--- config.mk ---
export PLATFORM = asap7
export DESIGN_NAME = mem_port_arbiter
export DESIGN_NICKNAME = d
export VERILOG_FILES = /design/src/rtl/mem_port_arbiter.sv
export SDC_FILE = /design/constraint.sdc
export NUM_CORES = 1
export LEC_CHECK = 0
export BUFFER_PORTS_ARGS = -buffer_cell BUFx4_ASAP7_75t_R
export CORE_MARGIN = 1.5
export CORE_UTILIZATION = 52
export CORNER = TC
export DETAILED_ROUTE_END_ITERATION = 10
export GPL_TIMING_DRIVEN = 1
export PLACE_DENSITY = 0.83
export RECOVER_POWER = 25
export SYNTH_ARGS = -nofsm -noshare
export SYNTH_HDL_FRONTEND = slang
export SYNTH_SLANG_ARGS = --single-unit
--- constraint.sdc ---
# times in ps, capacitances in fF
create_clock -name clk -period 300 [get_ports clk]
set_input_delay 30 -clock clk [delete_from_list [all_inputs] [get_ports clk]]
set_output_delay 30 -clock clk [all_outputs]
set_load 5 [all_outputs]
--- src/rtl/mem_port_arbiter.sv ---
// mem_port_arbiter: shares one single-port memory between instruction fetch (IF)
// and data memory (DM) requesters. One access at a time, registered memory bus,
// one-cycle ready pulse per completion, error completion on bus timeout.
module mem_port_arbiter #(
    parameter int unsigned AW         = 32,
    parameter int unsigned DW         = 32,
    parameter int unsigned TIMEOUT    = 15,
    parameter int unsigned STARVE_LIM = 2
) (
    input  logic          clk,
    input  logic          reset,
    input  logic          if_req,
    input  logic [AW-1:0] if_addr,
    output logic [DW-1:0] if_rdata,
    output logic          if_ready,
    input  logic          dm_req,
    input  logic          dm_we,
    input  logic [AW-1:0] dm_addr,
    input  logic [DW-1:0] dm_wdata,
    output logic [DW-1:0] dm_rdata,
    output logic          dm_ready,
    output logic          mem_req,
    output logic          mem_we,
    output logic [AW-1:0] mem_addr,
    output logic [DW-1:0] mem_wdata,
    input  logic [DW-1:0] mem_rdata,
    input  logic          mem_ack,
    output logic          err,
    output logic          stall_f,
    output logic          stall_m
);

    localparam int unsigned WCW = (TIMEOUT > 1) ? $clog2(TIMEOUT + 1) : 1;
    localparam int unsigned SCW = (STARVE_LIM > 0) ? $clog2(STARVE_LIM + 1) : 1;

    localparam logic [1:0] IDLE = 2'd0;
    localparam logic [1:0] BUSY = 2'd1;
    localparam logic [1:0] RESP = 2'd2;

    localparam logic OWN_IF = 1'b0;
    localparam logic OWN_DM = 1'b1;

    logic [1:0]     state, state_nxt;
    logic           owner, owner_nxt;
    logic [WCW-1:0] wait_cnt, wait_cnt_nxt;
    logic [SCW-1:0] starve_cnt, starve_cnt_nxt;
    logic           mem_req_nxt, mem_we_nxt;
    logic [AW-1:0]  mem_addr_nxt;
    logic [DW-1:0]  mem_wdata_nxt;
    logic [DW-1:0]  if_rdata_nxt, dm_rdata_nxt;
    logic           if_ready_nxt, dm_ready_nxt, err_nxt;
    logic           pick_if;
    logic           done;
    logic [DW-1:0]  resp_data;

    // Next-state and next-output logic for the IDLE -> BUSY -> RESP cycle.
    always_comb begin
        state_nxt      = state;
        owner_nxt      = owner;
        wait_cnt_nxt   = wait_cnt;
        starve_cnt_nxt = starve_cnt;
        mem_req_nxt    = mem_req;
        mem_we_nxt     = mem_we;
        mem_addr_nxt   = mem_addr;
        mem_wdata_nxt  = mem_wdata;
        if_rdata_nxt   = if_rdata;
        dm_rdata_nxt   = dm_rdata;
        if_ready_nxt   = 1'b0;
        dm_ready_nxt   = 1'b0;
        err_nxt        = 1'b0;
        pick_if        = 1'b0;
        done           = 1'b0;
        resp_data      = '0;

        // Starvation history only matters while a fetch is actually waiting.
        if (!if_req) begin
            starve_cnt_nxt = '0;
        end

        case (state)
            IDLE: begin
                if (if_req || dm_req) begin
                    pick_if      = if_req && (!dm_req || (starve_cnt == SCW'(STARVE_LIM)));
                    state_nxt    = BUSY;
                    mem_req_nxt  = 1'b1;
                    wait_cnt_nxt = '0;
                    if (pick_if) begin
                        owner_nxt      = OWN_IF;
                        mem_addr_nxt   = if_addr;
                        mem_we_nxt     = 1'b0;
                        mem_wdata_nxt  = '0;
                        starve_cnt_nxt = '0;
                    end else begin
                        owner_nxt     = OWN_DM;
                        mem_addr_nxt  = dm_addr;
                        mem_we_nxt    = dm_we;
                        mem_wdata_nxt = dm_wdata;
                        if (if_req && (starve_cnt != SCW'(STARVE_LIM))) begin
                            starve_cnt_nxt = starve_cnt + SCW'(1);
                        end
                    end
                end
            end
            BUSY: begin
                wait_cnt_nxt = wait_cnt + WCW'(1);
                // Ack takes priority over a coincident timeout.
                if (mem_ack) begin
                    done      = 1'b1;
                    resp_data = mem_we ? '0 : mem_rdata;
                end else if (wait_cnt == WCW'(TIMEOUT - 1)) begin
                    done      = 1'b1;
                    resp_data = '0;
                    err_nxt   = 1'b1;
                end
                if (done) begin
                    state_nxt   = RESP;
                    mem_req_nxt = 1'b0;
                    mem_we_nxt  = 1'b0;
                    if (owner == OWN_IF) begin
                        if_rdata_nxt = resp_data;
                        if_ready_nxt = 1'b1;
                    end else begin
                        dm_rdata_nxt = resp_data;
                        dm_ready_nxt = 1'b1;
                    end
                end
            end
            RESP: begin
                state_nxt = IDLE;
            end
            default: begin
                state_nxt   = IDLE;
                mem_req_nxt = 1'b0;
                mem_we_nxt  = 1'b0;
            end
        endcase
    end

    // State and registered outputs, synchronous active-low reset.
    always_ff @(posedge clk) begin
        if (!reset) begin
            state      <= IDLE;
            owner      <= OWN_IF;
            wait_cnt   <= '0;
            starve_cnt <= '0;
            mem_req    <= 1'b0;
            mem_we     <= 1'b0;
            mem_addr   <= '0;
            mem_wdata  <= '0;
            if_rdata   <= '0;
            dm_rdata   <= '0;
            if_ready   <= 1'b0;
            dm_ready   <= 1'b0;
            err        <= 1'b0;
        end else begin
            state      <= state_nxt;
            owner      <= owner_nxt;
            wait_cnt   <= wait_cnt_nxt;
            starve_cnt <= starve_cnt_nxt;
            mem_req    <= mem_req_nxt;
            mem_we     <= mem_we_nxt;
            mem_addr   <= mem_addr_nxt;
            mem_wdata  <= mem_wdata_nxt;
            if_rdata   <= if_rdata_nxt;
            dm_rdata   <= dm_rdata_nxt;
            if_ready   <= if_ready_nxt;
            dm_ready   <= dm_ready_nxt;
            err        <= err_nxt;
        end
    end

    // Pipeline stalls follow the request immediately, released by the ready pulse.
    assign stall_f = if_req & ~if_ready;
    assign stall_m = dm_req & ~dm_ready;

endmodule

--- asap7_excerpts/config.mk ---
# Some lines of asap7/config.mk
# The design's config.mk overrides what is set with ?=.
export DONT_USE_CELLS          = *x1p*_ASAP7* *xp*_ASAP7*
export DONT_USE_CELLS          += SDF* ICG*
export IO_PLACER_H             ?= M4
export IO_PLACER_V             ?= M5
export MIN_ROUTING_LAYER       ?= M2
export MIN_CLK_ROUTING_LAYER   ?= M4
export MAX_ROUTING_LAYER       ?= M7
--- asap7_excerpts/tech.lef ---
# Some lines of asap7/lef/asap7_tech_1x_201209.lef
LAYER M2
  TYPE ROUTING ;
  DIRECTION HORIZONTAL ;
  WIDTH 0.018 ;
  PITCH 0.045 0.036 ;
END M2
LAYER M3
  TYPE ROUTING ;
  DIRECTION VERTICAL ;
  PITCH 0.036 ;
  WIDTH 0.018 ;
END M3
LAYER M4
  TYPE ROUTING ;
  DIRECTION HORIZONTAL ;
  PITCH 0.048 ;
  WIDTH 0.024 ;
END M4
LAYER M5
  TYPE ROUTING ;
  DIRECTION VERTICAL ;
  PITCH 0.048 ;
  WIDTH 0.024 ;
END M5
LAYER M6
  TYPE ROUTING ;
  DIRECTION HORIZONTAL ;
  PITCH 0.064 ;
  WIDTH 0.032 ;
END M6
LAYER M7
  TYPE ROUTING ;
  DIRECTION VERTICAL ;
  PITCH 0.064 ;
  WIDTH 0.032 ;
  TYPE ROUTING ;
  DIRECTION VERTICAL ;
END M7
# Some lines of asap7/lef/asap7sc7p5t_28_R_1x_220121a.lef
SITE asap7sc7p5t
  CLASS CORE ;
  SIZE 0.054 BY 0.270 ;
END asap7sc7p5t
--- asap7_excerpts/setRC.tcl ---
# Some lines of asap7/setRC.tcl
# kohm/um and fF/um, for estimates until the routed wires are extracted.
set_layer_rc -layer M2 -resistance 4.62311E-02 -capacitance 1.84542E-01
set_layer_rc -layer M3 -resistance 3.63251E-02 -capacitance 1.53955E-01
set_layer_rc -layer M4 -resistance 2.03083E-02 -capacitance 1.89434E-01
set_layer_rc -layer M5 -resistance 1.93005E-02 -capacitance 1.71593E-01
set_layer_rc -layer M6 -resistance 1.18619E-02 -capacitance 1.76146E-01
set_layer_rc -layer M7 -resistance 1.25311E-02 -capacitance 1.47030E-01
set_wire_rc -signal -resistance 3.23151E-02 -capacitance 1.73323E-01
set_wire_rc -clock -resistance 5.13971E-02 -capacitance 1.44549E-01
--- asap7_excerpts/cells.lib ---
/* Excerpt of the cell library that the flow read, with its values unchanged. Cells: for some kinds
   of gate, the type with the most total area after synthesis of run 1. It also covers part of the
   worst setup path after synthesis of run 1. Delay tables are given for some arcs of that path.
   Further tables are examples, with their first few index points only. Units and nominal
   conditions, the same in each file, are given once. Other cells, attributes and tables are
   omitted. */
/* asap7/lib/NLDM/asap7sc7p5t_INVBUF_RVT_TT_nldm_220122.lib.gz */
library (asap7sc7p5t_INVBUF_RVT_TT_nldm_211120) {
  delay_model : table_lookup;
  capacitive_load_unit (1,ff);
  leakage_power_unit : "1pW";
  time_unit : "1ps";
  voltage_unit : "1V";
  input_threshold_pct_fall : 50;
  input_threshold_pct_rise : 50;
  nom_temperature : 25;
  nom_voltage : 0.7;
  output_threshold_pct_fall : 50;
  output_threshold_pct_rise : 50;
  slew_lower_threshold_pct_fall : 10;
  slew_lower_threshold_pct_rise : 10;
  slew_upper_threshold_pct_fall : 90;
  slew_upper_threshold_pct_rise : 90;
  operating_conditions (PVT_0P7V_25C) {
    process : 1;
    temperature : 25;
    voltage : 0.7;
  }
  cell (INVx1_ASAP7_75t_R) {
    area : 0.04374;
    leakage_power () {
      value : 51.1588;
    }
    pin (Y) {
      direction : output;
      function : "!A";
    }
    pin (A) {
      direction : input;
      capacitance : 0.619928;
      rise_capacitance : 0.619928;
      fall_capacitance : 0.619647;
    }
  }
}
/* asap7/lib/NLDM/asap7sc7p5t_OA_RVT_TT_nldm_211120.lib.gz */
library (asap7sc7p5t_OA_RVT_TT_nldm_211120) {
  cell (OA21x2_ASAP7_75t_R) {
    area : 0.10206;
    leakage_power () {
      value : 177.822;
    }
    pin (Y) {
      direction : output;
      function : "(A1 * B) + (A2 * B)";
    }
    pin (A1) {
      direction : input;
      capacitance : 0.554684;
      rise_capacitance : 0.547145;
      fall_capacitance : 0.554684;
    }
    pin (A2) {
      direction : input;
      capacitance : 0.584891;
      rise_capacitance : 0.583924;
      fall_capacitance : 0.584891;
    }
    pin (B) {
      direction : input;
      capacitance : 0.572654;
      rise_capacitance : 0.572654;
      fall_capacitance : 0.565111;
    }
  }
}
/* asap7/lib/NLDM/asap7sc7p5t_SEQ_RVT_TT_nldm_220123.lib */
library (asap7sc7p5t_SEQ_RVT_TT_nldm_220123) {
  lu_table_template (delay_template_7x7) {
    variable_1 : input_net_transition;
    variable_2 : total_output_net_capacitance;
  }
  power_lut_template (passive_power_template_7x1) {
    variable_1 : input_transition_time;
  }
  cell (DFFHQNx1_ASAP7_75t_R) {
    area : 0.2916;
    leakage_power () {
      value : 229.737;
    }
    pin (QN) {
      direction : output;
      function : "IQN";
      timing () {
        related_pin : "CLK";
        timing_sense : non_unate;
        timing_type : rising_edge;
        cell_rise (delay_template_7x7) {
          index_1 ("5, 10, 20, 40, 80, 160, 320");
          index_2 ("0.72, 1.44, 2.88, 5.76, 11.52, 23.04, 46.08");
          values ( \
            "46.8856, 51.7585, 59.6949, 73.0025, 96.6372, 142.289, 233.065", \
            "48.6113, 53.4897, 61.4278, 74.7336, 98.3684, 144.016, 234.801", \
            "51.8696, 56.7494, 64.6866, 77.9935, 101.628, 147.28, 238.056", \
            "57.2704, 62.1524, 70.0953, 83.3979, 107.046, 152.682, 243.462", \
            "64.7174, 69.5804, 77.5282, 90.8352, 114.478, 160.117, 250.894", \
            "74.8327, 79.7006, 87.6505, 100.964, 124.6, 170.263, 261.046", \
            "88.0252, 92.9301, 100.866, 114.184, 137.832, 183.475, 274.383" \
          );
        }
      }
    }
    pin (CLK) {
      direction : input;
      capacitance : 0.474736;
      rise_capacitance : 0.474467;
      fall_capacitance : 0.474736;
      internal_power () {
        when : "(!D * !QN)";
        fall_power (passive_power_template_7x1) {
          index_1 ("5, 10");
          values ( \
            "0.573837, 0.570405" \
          );
        }
      }
    }
    pin (D) {
      direction : input;
      capacitance : 0.558822;
      rise_capacitance : 0.558822;
      fall_capacitance : 0.555706;
    }
    ff (IQN,IQNN) {
      clocked_on : "CLK";
      next_state : "!D";
    }
  }
}
/* asap7/lib/NLDM/asap7sc7p5t_SIMPLE_RVT_TT_nldm_211120.lib.gz */
library (asap7sc7p5t_SIMPLE_RVT_TT_nldm_211120) {
  lu_table_template (delay_template_7x7_x1) {
    variable_1 : input_net_transition;
    variable_2 : total_output_net_capacitance;
  }
  power_lut_template (power_template_7x7_x1) {
    variable_1 : input_transition_time;
    variable_2 : total_output_net_capacitance;
  }
  cell (AND3x1_ASAP7_75t_R) {
    area : 0.08748;
    leakage_power () {
      value : 100.76;
    }
    pin (Y) {
      direction : output;
      function : "(A * B * C)";
      internal_power () {
        related_pin : "C";
        rise_power (power_template_7x7_x1) {
          index_1 ("5, 10, 20");
          index_2 ("0.72, 1.44, 2.88");
          values ( \
            "0.0961498, 0.100344, 0.104852", \
            "0.092988, 0.09699, 0.101525", \
            "0.0883267, 0.0919577, 0.0942104" \
          );
        }
      }
    }
    pin (A) {
      direction : input;
      capacitance : 0.589755;
      rise_capacitance : 0.589102;
      fall_capacitance : 0.589755;
    }
    pin (B) {
      direction : input;
      capacitance : 0.553015;
      rise_capacitance : 0.553015;
      fall_capacitance : 0.541101;
    }
    pin (C) {
      direction : input;
      capacitance : 0.55229;
      rise_capacitance : 0.55229;
      fall_capacitance : 0.539277;
    }
  }
  cell (NAND3x1_ASAP7_75t_R) {
    area : 0.16038;
    pin (Y) {
      direction : output;
      function : "(!A) + (!B) + (!C)";
      timing () {
        related_pin : "B";
        timing_sense : negative_unate;
        timing_type : combinational;
        cell_rise (delay_template_7x7_x1) {
          index_1 ("5, 10, 20, 40, 80, 160, 320");
          index_2 ("0.72, 1.44, 2.88, 5.76, 11.52, 23.04, 46.08");
          values ( \
            "12.3234, 15.3164, 21.1702, 32.6901, 55.561, 101.197, 192.364", \
            "13.9522, 16.9927, 22.8846, 34.4441, 57.318, 102.925, 194.118", \
            "17.5412, 20.597, 26.4551, 37.9972, 61.0096, 106.572, 197.652", \
            "23.6048, 27.4735, 33.9196, 45.5237, 68.3281, 114.505, 205.377", \
            "32.4495, 37.5574, 46.3341, 60.4061, 83.6581, 129.042, 219.714", \
            "45.3231, 52.1617, 63.9104, 83.2583, 112.922, 159.861, 249.622", \
            "64.6074, 73.8031, 90.1958, 115.506, 156.452, 217.537, 311.39" \
          );
        }
      }
    }
    pin (A) {
      direction : input;
      capacitance : 1.29358;
      rise_capacitance : 1.29249;
      fall_capacitance : 1.29358;
    }
    pin (B) {
      direction : input;
      capacitance : 1.26033;
      rise_capacitance : 1.26033;
      fall_capacitance : 1.20717;
    }
    pin (C) {
      direction : input;
      capacitance : 1.208;
      rise_capacitance : 1.208;
      fall_capacitance : 1.14982;
    }
  }
  cell (NOR2x2_ASAP7_75t_R) {
    area : 0.1458;
    pin (Y) {
      direction : output;
      function : "(!A * !B)";
      timing () {
        related_pin : "A";
        timing_sense : negative_unate;
        timing_type : combinational;
        cell_fall (delay_template_7x7_x1) {
          index_1 ("5, 10, 20, 40, 80, 160, 320");
          index_2 ("1.44, 2.88, 5.76, 11.52, 23.04, 46.08, 92.16");
          values ( \
            "8.76278, 11.2455, 16.0231, 25.4734, 44.2764, 81.7924, 156.787", \
            "10.4477, 12.9059, 17.7242, 27.2258, 45.9804, 83.4659, 158.431", \
            "13.5865, 16.426, 21.2654, 30.7164, 49.3939, 86.9304, 161.945", \
            "18.053, 21.9103, 27.9938, 37.7915, 56.8479, 94.0475, 168.771", \
            "24.284, 29.2631, 37.7358, 50.7992, 71.1425, 108.77, 183.167", \
            "32.8852, 39.7277, 51.1371, 69.0059, 96.1744, 137.75, 212.391", \
            "44.9719, 53.9471, 69.1675, 93.7369, 130.099, 186.405, 269.296" \
          );
        }
      }
    }
    pin (A) {
      direction : input;
      capacitance : 1.93079;
      rise_capacitance : 1.86264;
      fall_capacitance : 1.93079;
    }
    pin (B) {
      direction : input;
      capacitance : 2.05083;
      rise_capacitance : 2.05083;
      fall_capacitance : 2.04352;
    }
  }
  cell (OR2x2_ASAP7_75t_R) {
    area : 0.08748;
    leakage_power () {
      value : 150.186;
    }
    pin (Y) {
      direction : output;
      function : "(A) + (B)";
    }
    pin (A) {
      direction : input;
      capacitance : 0.506717;
      rise_capacitance : 0.495458;
      fall_capacitance : 0.506717;
    }
    pin (B) {
      direction : input;
      capacitance : 0.520764;
      rise_capacitance : 0.520764;
      fall_capacitance : 0.519559;
    }
  }
}
**Cells and area after synthesis of run 1, for the excerpt's cell types**

Cells by type:

| cell type | count | area of all instances (µm²) |
|---|---|---|
| DFFHQNx1 | 142 | 41.407 |
| AND3x1 | 196 | 17.146 |
| OA21x2 | 67 | 6.838 |
| INVx1 | 141 | 6.167 |
| OR2x2 | 65 | 5.686 |
| NAND3x1 | 1 | 0.160 |
| NOR2x2 | 1 | 0.146 |
| types not in the excerpt (21) | 206 | 19.275 |
| all cells | 819 | 96.826 |

**Cell delays on the worst setup path before layout of run 1**

OpenSTA, ideal clock, no wires.

- Kind: register to register
- Launch clock arrival: 0.0 ps

Arcs:

| cell type | timing arc | edge in and out | input slew (ps) | output load (fF) | arc delay (ps) |
|---|---|---|---|---|---|
| DFFHQNx1 | CLK to QN | rise to rise | 0.0 | 3.58 | 61.2 |
| NOR2x2 | A to Y | rise to fall | 42.9 | 1.56 | 18.8 |
| AO31x2 | A3 to Y | fall to fall | 18.4 | 8.75 | 37.3 |
| NAND3x1 | B to Y | fall to rise | 33.2 | 2.99 | 31.8 |
| BUFx3 | A to Y | rise to rise | 39.4 | 5.52 | 31.8 |
| AND3x1 | C to Y | rise to rise | 21.0 | 0.52 | 25.1 |
| OR2x2 | B to Y | rise to rise | 12.2 | 0.56 | 18.2 |

- Arrival: 224.3 ps
- Data required time: 284.4 ps
- Setup slack: 60.1 ps

==> reports/results.ini, run 1 <==
[status]
status = finished clean

[sta]
min_period_ps = 278
layout_setup_ws_ps = 22.5
tightest_slew_ps = 159
setup_viol = 0
grt_setup_unrepaired = false
finalSetupTns_ps = 0
period_share = 0.925
hold_viol = 0
fmax_mhz = 3600
slew_violations = 0
slew_headroom = 0.502
finClkSkew_ps = 5.02

[critical_path]
crit_buf_inv = 2
cp_slowest_cell = DFFHQNx1
max_stage_delay_ps = 71
crit_path_start_kind = flop
cp_max_fo = 24
path_cells = AND2x2, AND2x4, BUFx6f, OA21x2, AND3x1, BUFx2
cp-end-kind = flop
criticalPathCategory = flop to flop
cp_top_family = simple AND/OR/NAND/NOR gates
worst_ep_required_time_ps = 370
arrival_ps = 348

[power]
switching_share = 0.268
p_leak_nw = 148
p_int_mw = 1.17
ir_worst_vdd_uv = 4420
p_switching_uw = 428
clockPowerShare = 0.378
power.share.sequential = 0.387
total_power_mw = 1.60
pwr-share-comb = 0.235
power_density_mw_per_mm2 = 11500

[global_route]
grt_use_total = 0.112
grt_pass1_vias = 8058
grt_overflow = 0
grt_pass1_wl_mm = 4.04
grt_max_degree = 92

[route]
first_pass_iters = 4
routed_via_density = 6.33
drtAntennaViolNets = 0
wl_mm = 2.56
drc_errors = 0
vias = 8254
wire_per_inst_um = 1.97
drt_iter0_drc = 173

[place]
hpwlAfterDp_mm = 1.75
placed_cell_area_sq_um = 123
portBuffers = 268
gp_congestion = 0.546
dp_slack_ps = 43.2

[logic_synthesis]
ys_seq_area_frac = 0.428
synthTopCellsByArea = DFFHQNx1 43%, AND3x1 18%, OA21x2 7.1%
yosys.area.top_type = DFFHQNx1
yosysWarnings = 1
yosysMostFrequentCell = AND3x1
avgSynthCellArea_sq_um = 0.118
synth_area_sq_um = 96.8
synth_cell_types = 28
async_flop_share = 0
synth_top_cell_area_share = 0.428
synthCells = 819
synth_fp_nets = 953
synth_ff_type = DFFHQNx1
ys_seq_elements = 142
synth_commonest_cells = 196 x AND3x1, 142 x DFFHQNx1, 141 x INVx1, 67 x OA21x2

[floorplanning]
fp.dieW_um = 16.6
core_sq_um = 184
die_h_um = 16.6
initial_core_util = 0.527
dieArea_sq_um = 277
rows = 50
io-pin-count = 269

[cts]
numCtsBuffers = 17
clk_pin_slew_worst_paths_ps = 16
cts_setup_buffers = 0
cts_tree = done
cts.htree.levels = 4
ctsHoldBuffers = 132
clock_latency_ps = 83
clkSinkCount = 142
cts_resized = 0
root_buffer = BUFx4
clockBufferDepth = 2

[layout]
antenna_cells = 0
final_nets = 1325
fin_util = 0.756
fin_area_sq_um = 139
area_growth_pct = 43.4
drive_above_1_share = 0.527

[worst_hold_path]
hold_class = input port to flop

[flow_run]
cap_violations = 0

through the flow:
step	hold slack, ps	instances
3_3_place_gp	62.7	1140
4_1_cts	5.11	1304
3_5_place_dp	62.8	1140
5_1_grt	1.51	1304
2_1_floorplan	36.4	819
6_report	6.98	1304
worst paths after layout:
kind / cells past startpoint / slack (ps) / endpoint / start
setup / recovery: 6 / 22 / mem_addr[11] / state[1]
hold / removal: 5 / 7 / err / mem_ack
setup reg to reg: 6 / 22 / mem_addr[11] / state[1]
hold reg to reg: 2 / 77 / mem_req / mem_req
flip-flops by register name, indices dropped and copies added (netlist names):
name / count
wait_cnt: 4
owner: 1
err: 1
if_rdata: 32
mem_addr: 32
if_ready: 1
starve_cnt: 2
dm_ready: 1
dm_rdata: 32
mem_wdata: 32
mem_we: 1
mem_req: 1
state: 2
cell usage in the layout (no fill, tap or decap), types with 5 or more instances in the layout:
cell        n
INVx3       5
OA21x2     67
BUFx6f      8
BUFx3       6
BUFx4     269
OA211x2     5
AO21x1      8
AND3x1    196
OR3x1      65
OR2x2      65
DFFHQNx1  142
BUFx2     135
AND2x2     42
BUFx10     18
INVx1     142
layer usage:
metal	global-route usage	share of wire	wire, um	up-vias
M5	0.0475	0.062	158	0
M4	0.0645	0.14	347	176
M3	0.222	0.47	1200	590
M1	-	-	-	3374
M2	0.215	0.34	859	4114
M7	0	0	0	-
M6	0	0	0	0
area by class of cell:
class | count | area, sq um
fill | 871 | 44.8
multi-input combinational | 472 | 43.6
sequential | 142 | 41.4
timing repair buffer | 416 | 38.9
inverter | 142 | 6.21
clock buffer | 23 | 5.03
tap | 100 | 2.92
clock inverter | 9 | 0.802
worst register-to-register path, delay by kind of cell, from the launching register on:
kind | cells | stage delay (ps)
and+or+nand+nor | 3 | 106
AOI/OAI and AO/OA | 1 | 31
DFF | 1 | 71
buffers and inverters | 2 | 58
cells by family after synthesis:
group           Yosys count  synth area share
buf+inv                 205             0.122
compound gates           86            0.0923
simple gates            386             0.358
flops                   142             0.428
power groups by stage:
stage	combinational (mW)	sequential, mW	clock (mW)
after global routing	0.389	0.618	0.626
after global placement	0.334	0.635	0
after detailed placement	0.334	0.635	0
final	0.375	0.617	0.604
after CTS	0.373	0.618	0.607
after floorplan	0.227	0.634	0
(Power assumes the default switching activity.)
==> run 2: changes to the inputs <==
--- a/config.mk
+++ b/config.mk
@@ -5,13 +5,14 @@
 export SDC_FILE = /design/constraint.sdc
 export NUM_CORES = 1
 export LEC_CHECK = 0
+export ABC_AREA = 1
 export BUFFER_PORTS_ARGS = -buffer_cell BUFx4_ASAP7_75t_R
 export CORE_MARGIN = 1.5
-export CORE_UTILIZATION = 52
+export CORE_UTILIZATION = 53
 export CORNER = TC
 export DETAILED_ROUTE_END_ITERATION = 10
 export GPL_TIMING_DRIVEN = 1
-export PLACE_DENSITY = 0.83
+export PLACE_DENSITY = 0.82
 export RECOVER_POWER = 25
 export SYNTH_ARGS = -nofsm -noshare
 export SYNTH_HDL_FRONTEND = slang
==> reports/results.ini, run 2 <==
[logic_synthesis]
synth_top_cell_area_share = 0.376  ; was 0.428
ys_seq_area_frac = 0.376  ; was 0.428
synth_fp_nets = 1002  ; was 953
yosysWarnings = 1  ; unchanged
ys_seq_elements = 142  ; unchanged
synth_ff_type = DFFHQNx1  ; unchanged
synthTopCellsByArea = DFFHQNx1 38%, AOI21x1 11%, NAND3x1 9.6%  ; was DFFHQNx1 43%, AND3x1 18%, OA21x2 7.1%
async_flop_share = 0  ; unchanged
avgSynthCellArea_sq_um = 0.127  ; was 0.118 sq um
yosysMostFrequentCell = INVx1  ; was AND3x1
synth_cell_types = 25  ; was 28
synth_area_sq_um = 110  ; was 96.8 sq um
synth_commonest_cells = 143 x INVx1, 142 x DFFHQNx1, 103 x AOI21x1, 75 x NAND2x1, 69 x OAI21x1  ; was 196 x AND3x1, 142 x DFFHQNx1, 141 x INVx1, 67 x OA21x2
synthCells = 868  ; was 819
yosys.area.top_type = DFFHQNx1  ; unchanged

[layout]
regArea_sq_um = 41.4  ; about the same
fin_area_sq_um = 152  ; was 139 sq um
drive_above_1_share = 0.431  ; was 0.527
layout_commonest_cell = BUFx4  ; unchanged
area_growth_pct = 37.5  ; was 43.4%
nFillCells = 960  ; was 871
final_nets = 1368  ; was 1,325
antenna_cells = 0  ; unchanged
fin_util = 0.752  ; was 0.756
layout_common_cells = 269 x BUFx4, 142 x INVx1, 141 x DFFHQNx1  ; was 269 x BUFx4, 196 x AND3x1, 142 x INVx1, 142 x DFFHQNx1, 135 x BUFx2
multi_input_area_sq_um = 55.3  ; was 43.6 sq um

[cts]
root_buffer = BUFx4  ; unchanged
cts_setup_buffers = 0  ; unchanged
clockBufferDepth = 2  ; unchanged
clkSinkCount = 142  ; unchanged
cts_tree = done  ; unchanged
cts.htree.levels = 4  ; unchanged
clock_latency_ps = 82  ; was 83 ps
clk_pin_slew_worst_paths_ps = 16  ; about the same
cts_resized = 0  ; unchanged
numCtsBuffers = 17  ; unchanged

[global_route]
grt_pass1_vias = 8668  ; was 8,058
grt_overflow = 0  ; unchanged
grt_max_degree = 67  ; was 92
grt_pass1_wl_mm = 4.33  ; was 4.04 mm
grt_use_total = 0.111  ; was 0.112

[sta]
layout_setup_ws_ps = 10.7  ; was 22.5 ps
finClkSkew_ps = 4.52  ; was 5.02 ps
slew_violations = 0  ; unchanged
min_period_ps = 289  ; was 278 ps
hold_viol = 0  ; unchanged
period_share = 0.964  ; was 0.925
grt_setup_unrepaired = false  ; unchanged
setup_viol = 0  ; unchanged
fmax_mhz = 3460  ; was 3600 MHz
slew_headroom = 0.385  ; was 0.502
finalSetupTns_ps = 0  ; unchanged
tightest_slew_ps = 197  ; was 159 ps

[route]
wire_per_inst_um = 2.04  ; was 1.97 um
routed_via_density = 6.54  ; was 6.33
wl_m2_um = 916  ; was 859 um
dr_wl_m3_mm = 1.34  ; was 1.20 mm
drtAntennaViolNets = 0  ; unchanged
drt_iter0_drc = 157  ; was 173
dr_wl_m4_um = 288  ; was 347 um
drc_errors = 0  ; unchanged
first_pass_iters = 3  ; was 4
wl_mm = 2.75  ; was 2.56 mm
vias = 8840  ; was 8,254

[power]
p_leak_nw = 147  ; was 148 nW
power_density_mw_per_mm2 = 10700  ; was 11,500 mW/mm^2
ir_worst_vdd_uv = 4740  ; was 4420 uV
total_power_mw = 1.62  ; was 1.60 mW

[place]
portBuffers = 268  ; unchanged
placed_cell_area_sq_um = 136  ; was 123 sq um
dp_slack_ps = 27.7  ; was 43.2 ps
hpwlAfterDp_mm = 1.90  ; was 1.75 mm
gp_congestion = 0.555  ; was 0.546

[critical_path]
cp_max_fo = 42  ; was 24
criticalPathCategory = flop to flop  ; unchanged
crit_path_start_kind = flop  ; unchanged
arrival_ps = 357  ; was 348 ps
worst_ep_required_time_ps = 367  ; was 370 ps
cp-end-kind = flop  ; unchanged

[floorplanning]
core_sq_um = 202  ; was 184 sq um
die_h_um = 17.4  ; was 16.6 um
io-pin-count = 269  ; unchanged
fp.dieW_um = 17.4  ; was 16.6 um
rows = 52  ; was 50
dieArea_sq_um = 304  ; was 277 sq um
initial_core_util = 0.547  ; was 0.527

[worst_hold_path]
hold_class = input port to flop  ; unchanged

[flow_run]
cap_violations = 0  ; unchanged

[status]
status = finished clean  ; unchanged

run 2: layout make-up:
| type | count | share of cell area |
|---|---|---|
| clock buffer | 23 | 0.0304 |
| multi-input combinational | 505 | 0.365 |
| clock inverter | 9 | 0.00683 |
| sequential | 142 | 0.273 |
| timing repair buffer | 421 | 0.261 |
| tap | 104 | 0.0200 |
| inverter | 147 | 0.0432 |
run 2: per-stage QoR:
stage                     std cells  hold slack [ps]
final                          1351             6.47
after global routing           1351             2.11
after CTS                      1351             3.26
after detailed placement       1189             63.1
after global placement         1189             62.9
after floorplan                 868             39.2
run 2: timing repair:
action	4_1_cts	5_1_grt
hold endpoints to repair	66	0
endpoints found under the setup margin	0	0
hold buffers	130	0
run 2: power breakdown:
group          switching [mW]  internal (mW)  total (mW)
clock network           0.237          0.332       0.570
logic                   0.242          0.194       0.436
registers              0.0111          0.607       0.618
total                   0.490           1.13        1.62
run 2: logic make-up (layout without fill, tap and decap cells):
group                  Yosys count  in the layout  synth area share
AOI/OAI and AO/OA              277            277             0.274
and+or+nand+nor                228            228             0.227
DFF                            142            142             0.376
buffers and inverters          221            600             0.123
run 2: layer usage:
layer / GRT usage / share of wire / vias to the layer above
M1: - / - / 3541
M3: 0.226 / 0.49 / 554
M2: 0.215 / 0.33 / 4522
M6: 0 / 0 / 0
M4: 0.0467 / 0.10 / 223
M5: 0.0519 / 0.076 / 0
M7: 0 / 0 / -
run 2: worst max-delay path, stage by stage (launching register included):
cell and delay (ps):
DFFHQNx1 77, INVx1 29, NAND2x2 27, INVx1 20, OAI21x1 16, BUFx6f 43
OAI21x1 23, AOI21x1 16
run 2: path summary, 6_finish.rpt:
kind                            slack (ps)           from            to  cells after the start
worst max-delay path                    11       state[0]  dm_rdata[26]                      7
worst min register to register          63    dm_rdata[7]   dm_rdata[7]                      3
worst max register to register          11       state[0]  dm_rdata[26]                      7
worst min-delay path                     6  mem_rdata[15]  dm_rdata[15]                      4
==> run 3: changes to the inputs <==
==> constraint.sdc (replaced) <==
# times in ps, capacitances in fF
create_clock -name clk -period 290 [get_ports clk]
set_input_delay 29 -clock clk [delete_from_list [all_inputs] [get_ports clk]]
set_output_delay 29 -clock clk [all_outputs]
set_load 5 [all_outputs]
==> reports/results.ini, run 3 (same netlist as run 2, synthesis figures left out) <==
[worst_hold_path]
min_from = mem_rdata[28]  ; was mem_rdata[15]
hold_class = input port to flop  ; unchanged

[layout]
drive_above_1_share = 0.433  ; was 0.431
layout_common_cells = 269 x BUFx4, 141 x INVx1, 140 x DFFHQNx1  ; was 269 x BUFx4, 142 x INVx1, 141 x DFFHQNx1
final_nets = 1369  ; was 1,368
fin_area_sq_um = 153  ; was 152 sq um
area_growth_pct = 39.0  ; was 37.5%
antenna_cells = 0  ; unchanged
layout_commonest_cell = BUFx4  ; unchanged
nFillCells = 955  ; was 960
finalNonFillerCells = 1352  ; was 1,351

[power]
p_leak_nw = 150  ; was 147 nW
power_density_mw_per_mm2 = 11700  ; was 10,700 mW/mm^2
ir_worst_vdd_uv = 5090  ; was 4740 uV
total_power_mw = 1.79  ; was 1.62 mW

[sta]
tightest_slew_ps = 217  ; was 197 ps
grt_setup_unrepaired = false  ; unchanged
slew_violations = 0  ; unchanged
finalSetupTns_ps = 0  ; unchanged
layout_setup_ws_ps = 10.7  ; about the same
fmax_mhz = 3580  ; was 3460 MHz
slew_headroom = 0.323  ; was 0.385
period_share = 0.963  ; was 0.964
finClkSkew_ps = 4.73  ; was 4.52 ps
hold_viol = 0  ; unchanged
min_period_ps = 279  ; was 289 ps
setup_viol = 0  ; unchanged

[place]
gp_congestion = 0.549  ; was 0.555
dp_slack_ps = 28.8  ; was 27.7 ps
hpwlAfterDp_mm = 1.89  ; was 1.90 mm
portBuffers = 268  ; unchanged
placed_cells = 1190  ; was 1,189
placed_cell_area_sq_um = 137  ; was 136 sq um

[route]
wl_mm = 2.81  ; was 2.75 mm
vias = 8979  ; was 8,840
drt_iter0_drc = 162  ; was 157
first_pass_iters = 4  ; was 3
drc_errors = 0  ; unchanged
drtAntennaViolNets = 0  ; unchanged
wire_per_inst_um = 2.08  ; was 2.04 um
routed_via_density = 6.64  ; was 6.54

[cts]
cts_tree = done  ; unchanged
cts.htree.levels = 4  ; unchanged
clock_latency_ps = 83  ; was 82 ps
root_buffer = BUFx4  ; unchanged
clockBufferDepth = 2  ; unchanged
clk_pin_slew_worst_paths_ps = 17  ; was 16 ps
numCtsBuffers = 17  ; unchanged
cts_setup_buffers = 0  ; unchanged
clkSinkCount = 142  ; unchanged

[flow_run]
cap_violations = 0  ; unchanged

[critical_path]
crit_path_start_kind = flop  ; unchanged
rr_startpoint = state[0]  ; unchanged
cp_max_fo = 19  ; was 42
arrival_ps = 349  ; was 357 ps
cp-end-kind = flop  ; unchanged
criticalPathCategory = flop to flop  ; unchanged
worstSetupStartpoint = state[0]  ; unchanged
worst_ep_required_time_ps = 359  ; was 367 ps

[floorplanning]
io-pin-count = 269  ; unchanged
initial_core_util = 0.547  ; unchanged
core_sq_um = 202  ; unchanged
die_h_um = 17.4  ; unchanged
dieArea_sq_um = 304  ; unchanged
rows = 52  ; unchanged
fp.dieW_um = 17.4  ; unchanged

[global_route]
grt_overflow = 0  ; unchanged
grt_pass1_wl_mm = 4.34  ; was 4.33 mm
grt_pass1_vias = 8682  ; was 8,668
grt_use_total = 0.111  ; about the same
grt_max_degree = 67  ; unchanged

[status]
status = finished clean  ; unchanged

==> run 3: stage by stage <==
step | utilization | hold WS (ps)
after global routing | 0.760 | 1.15
final | 0.760 | 5.18
after detailed placement | 0.680 | 63.3
after CTS | 0.760 | 1.79
after global placement | 0.680 | 62.7
after floorplan | - | 38.2
==> run 3: final cells by class <==
class	instances	area [sq um]	area share
sequential	142	41.5	0.270
timing repair buffer	422	40.2	0.262
multi-input combinational	505	55.3	0.361
tap	104	3.03	0.0198
clock buffer	26	5.98	0.0390
inverter	147	6.56	0.0428
clock inverter	6	0.787	0.00514
==> run 3: repair_timing <==
item	in CTS	in global routing
gates resized for setup	1	2
endpoints found under the setup margin	1	2
hold buffers	130	0
endpoints found under the hold margin	66	0
==> run 3: routing by layer <==
layer / track usage / wire (um)
M7: 0 / 0
M6: 0 / 0
M5: 0.0563 / 225
M4: 0.0424 / 290
M3: 0.224 / 1360
M2: 0.221 / 939
==> run 3: worst max-delay path: stages (launching register included) <==
cell	delay [ps]
DFFHQNx2	78
NAND2x2	26
NOR2x2	19
INVx2	35
BUFx6f	38
AO21x1	24
OA21x2	22
BUFx2	17
==> run 3: worst paths after layout <==
| kind | slack [ps] | end | cells past startpoint |
|---|---|---|---|
| setup / recovery | 11 | mem_addr[8] | 7 |
| hold / removal | 5 | if_rdata[28] | 4 |
| setup reg to reg | 11 | mem_addr[8] | 7 |
| hold reg to reg | 63 | dm_rdata[6] | 3 |
==> run 3: where the power goes <==
group / switching (mW) / internal (mW)
clock network: 0.250 / 0.448
logic: 0.252 / 0.204
registers: 0.0114 / 0.628
total: 0.513 / 1.28
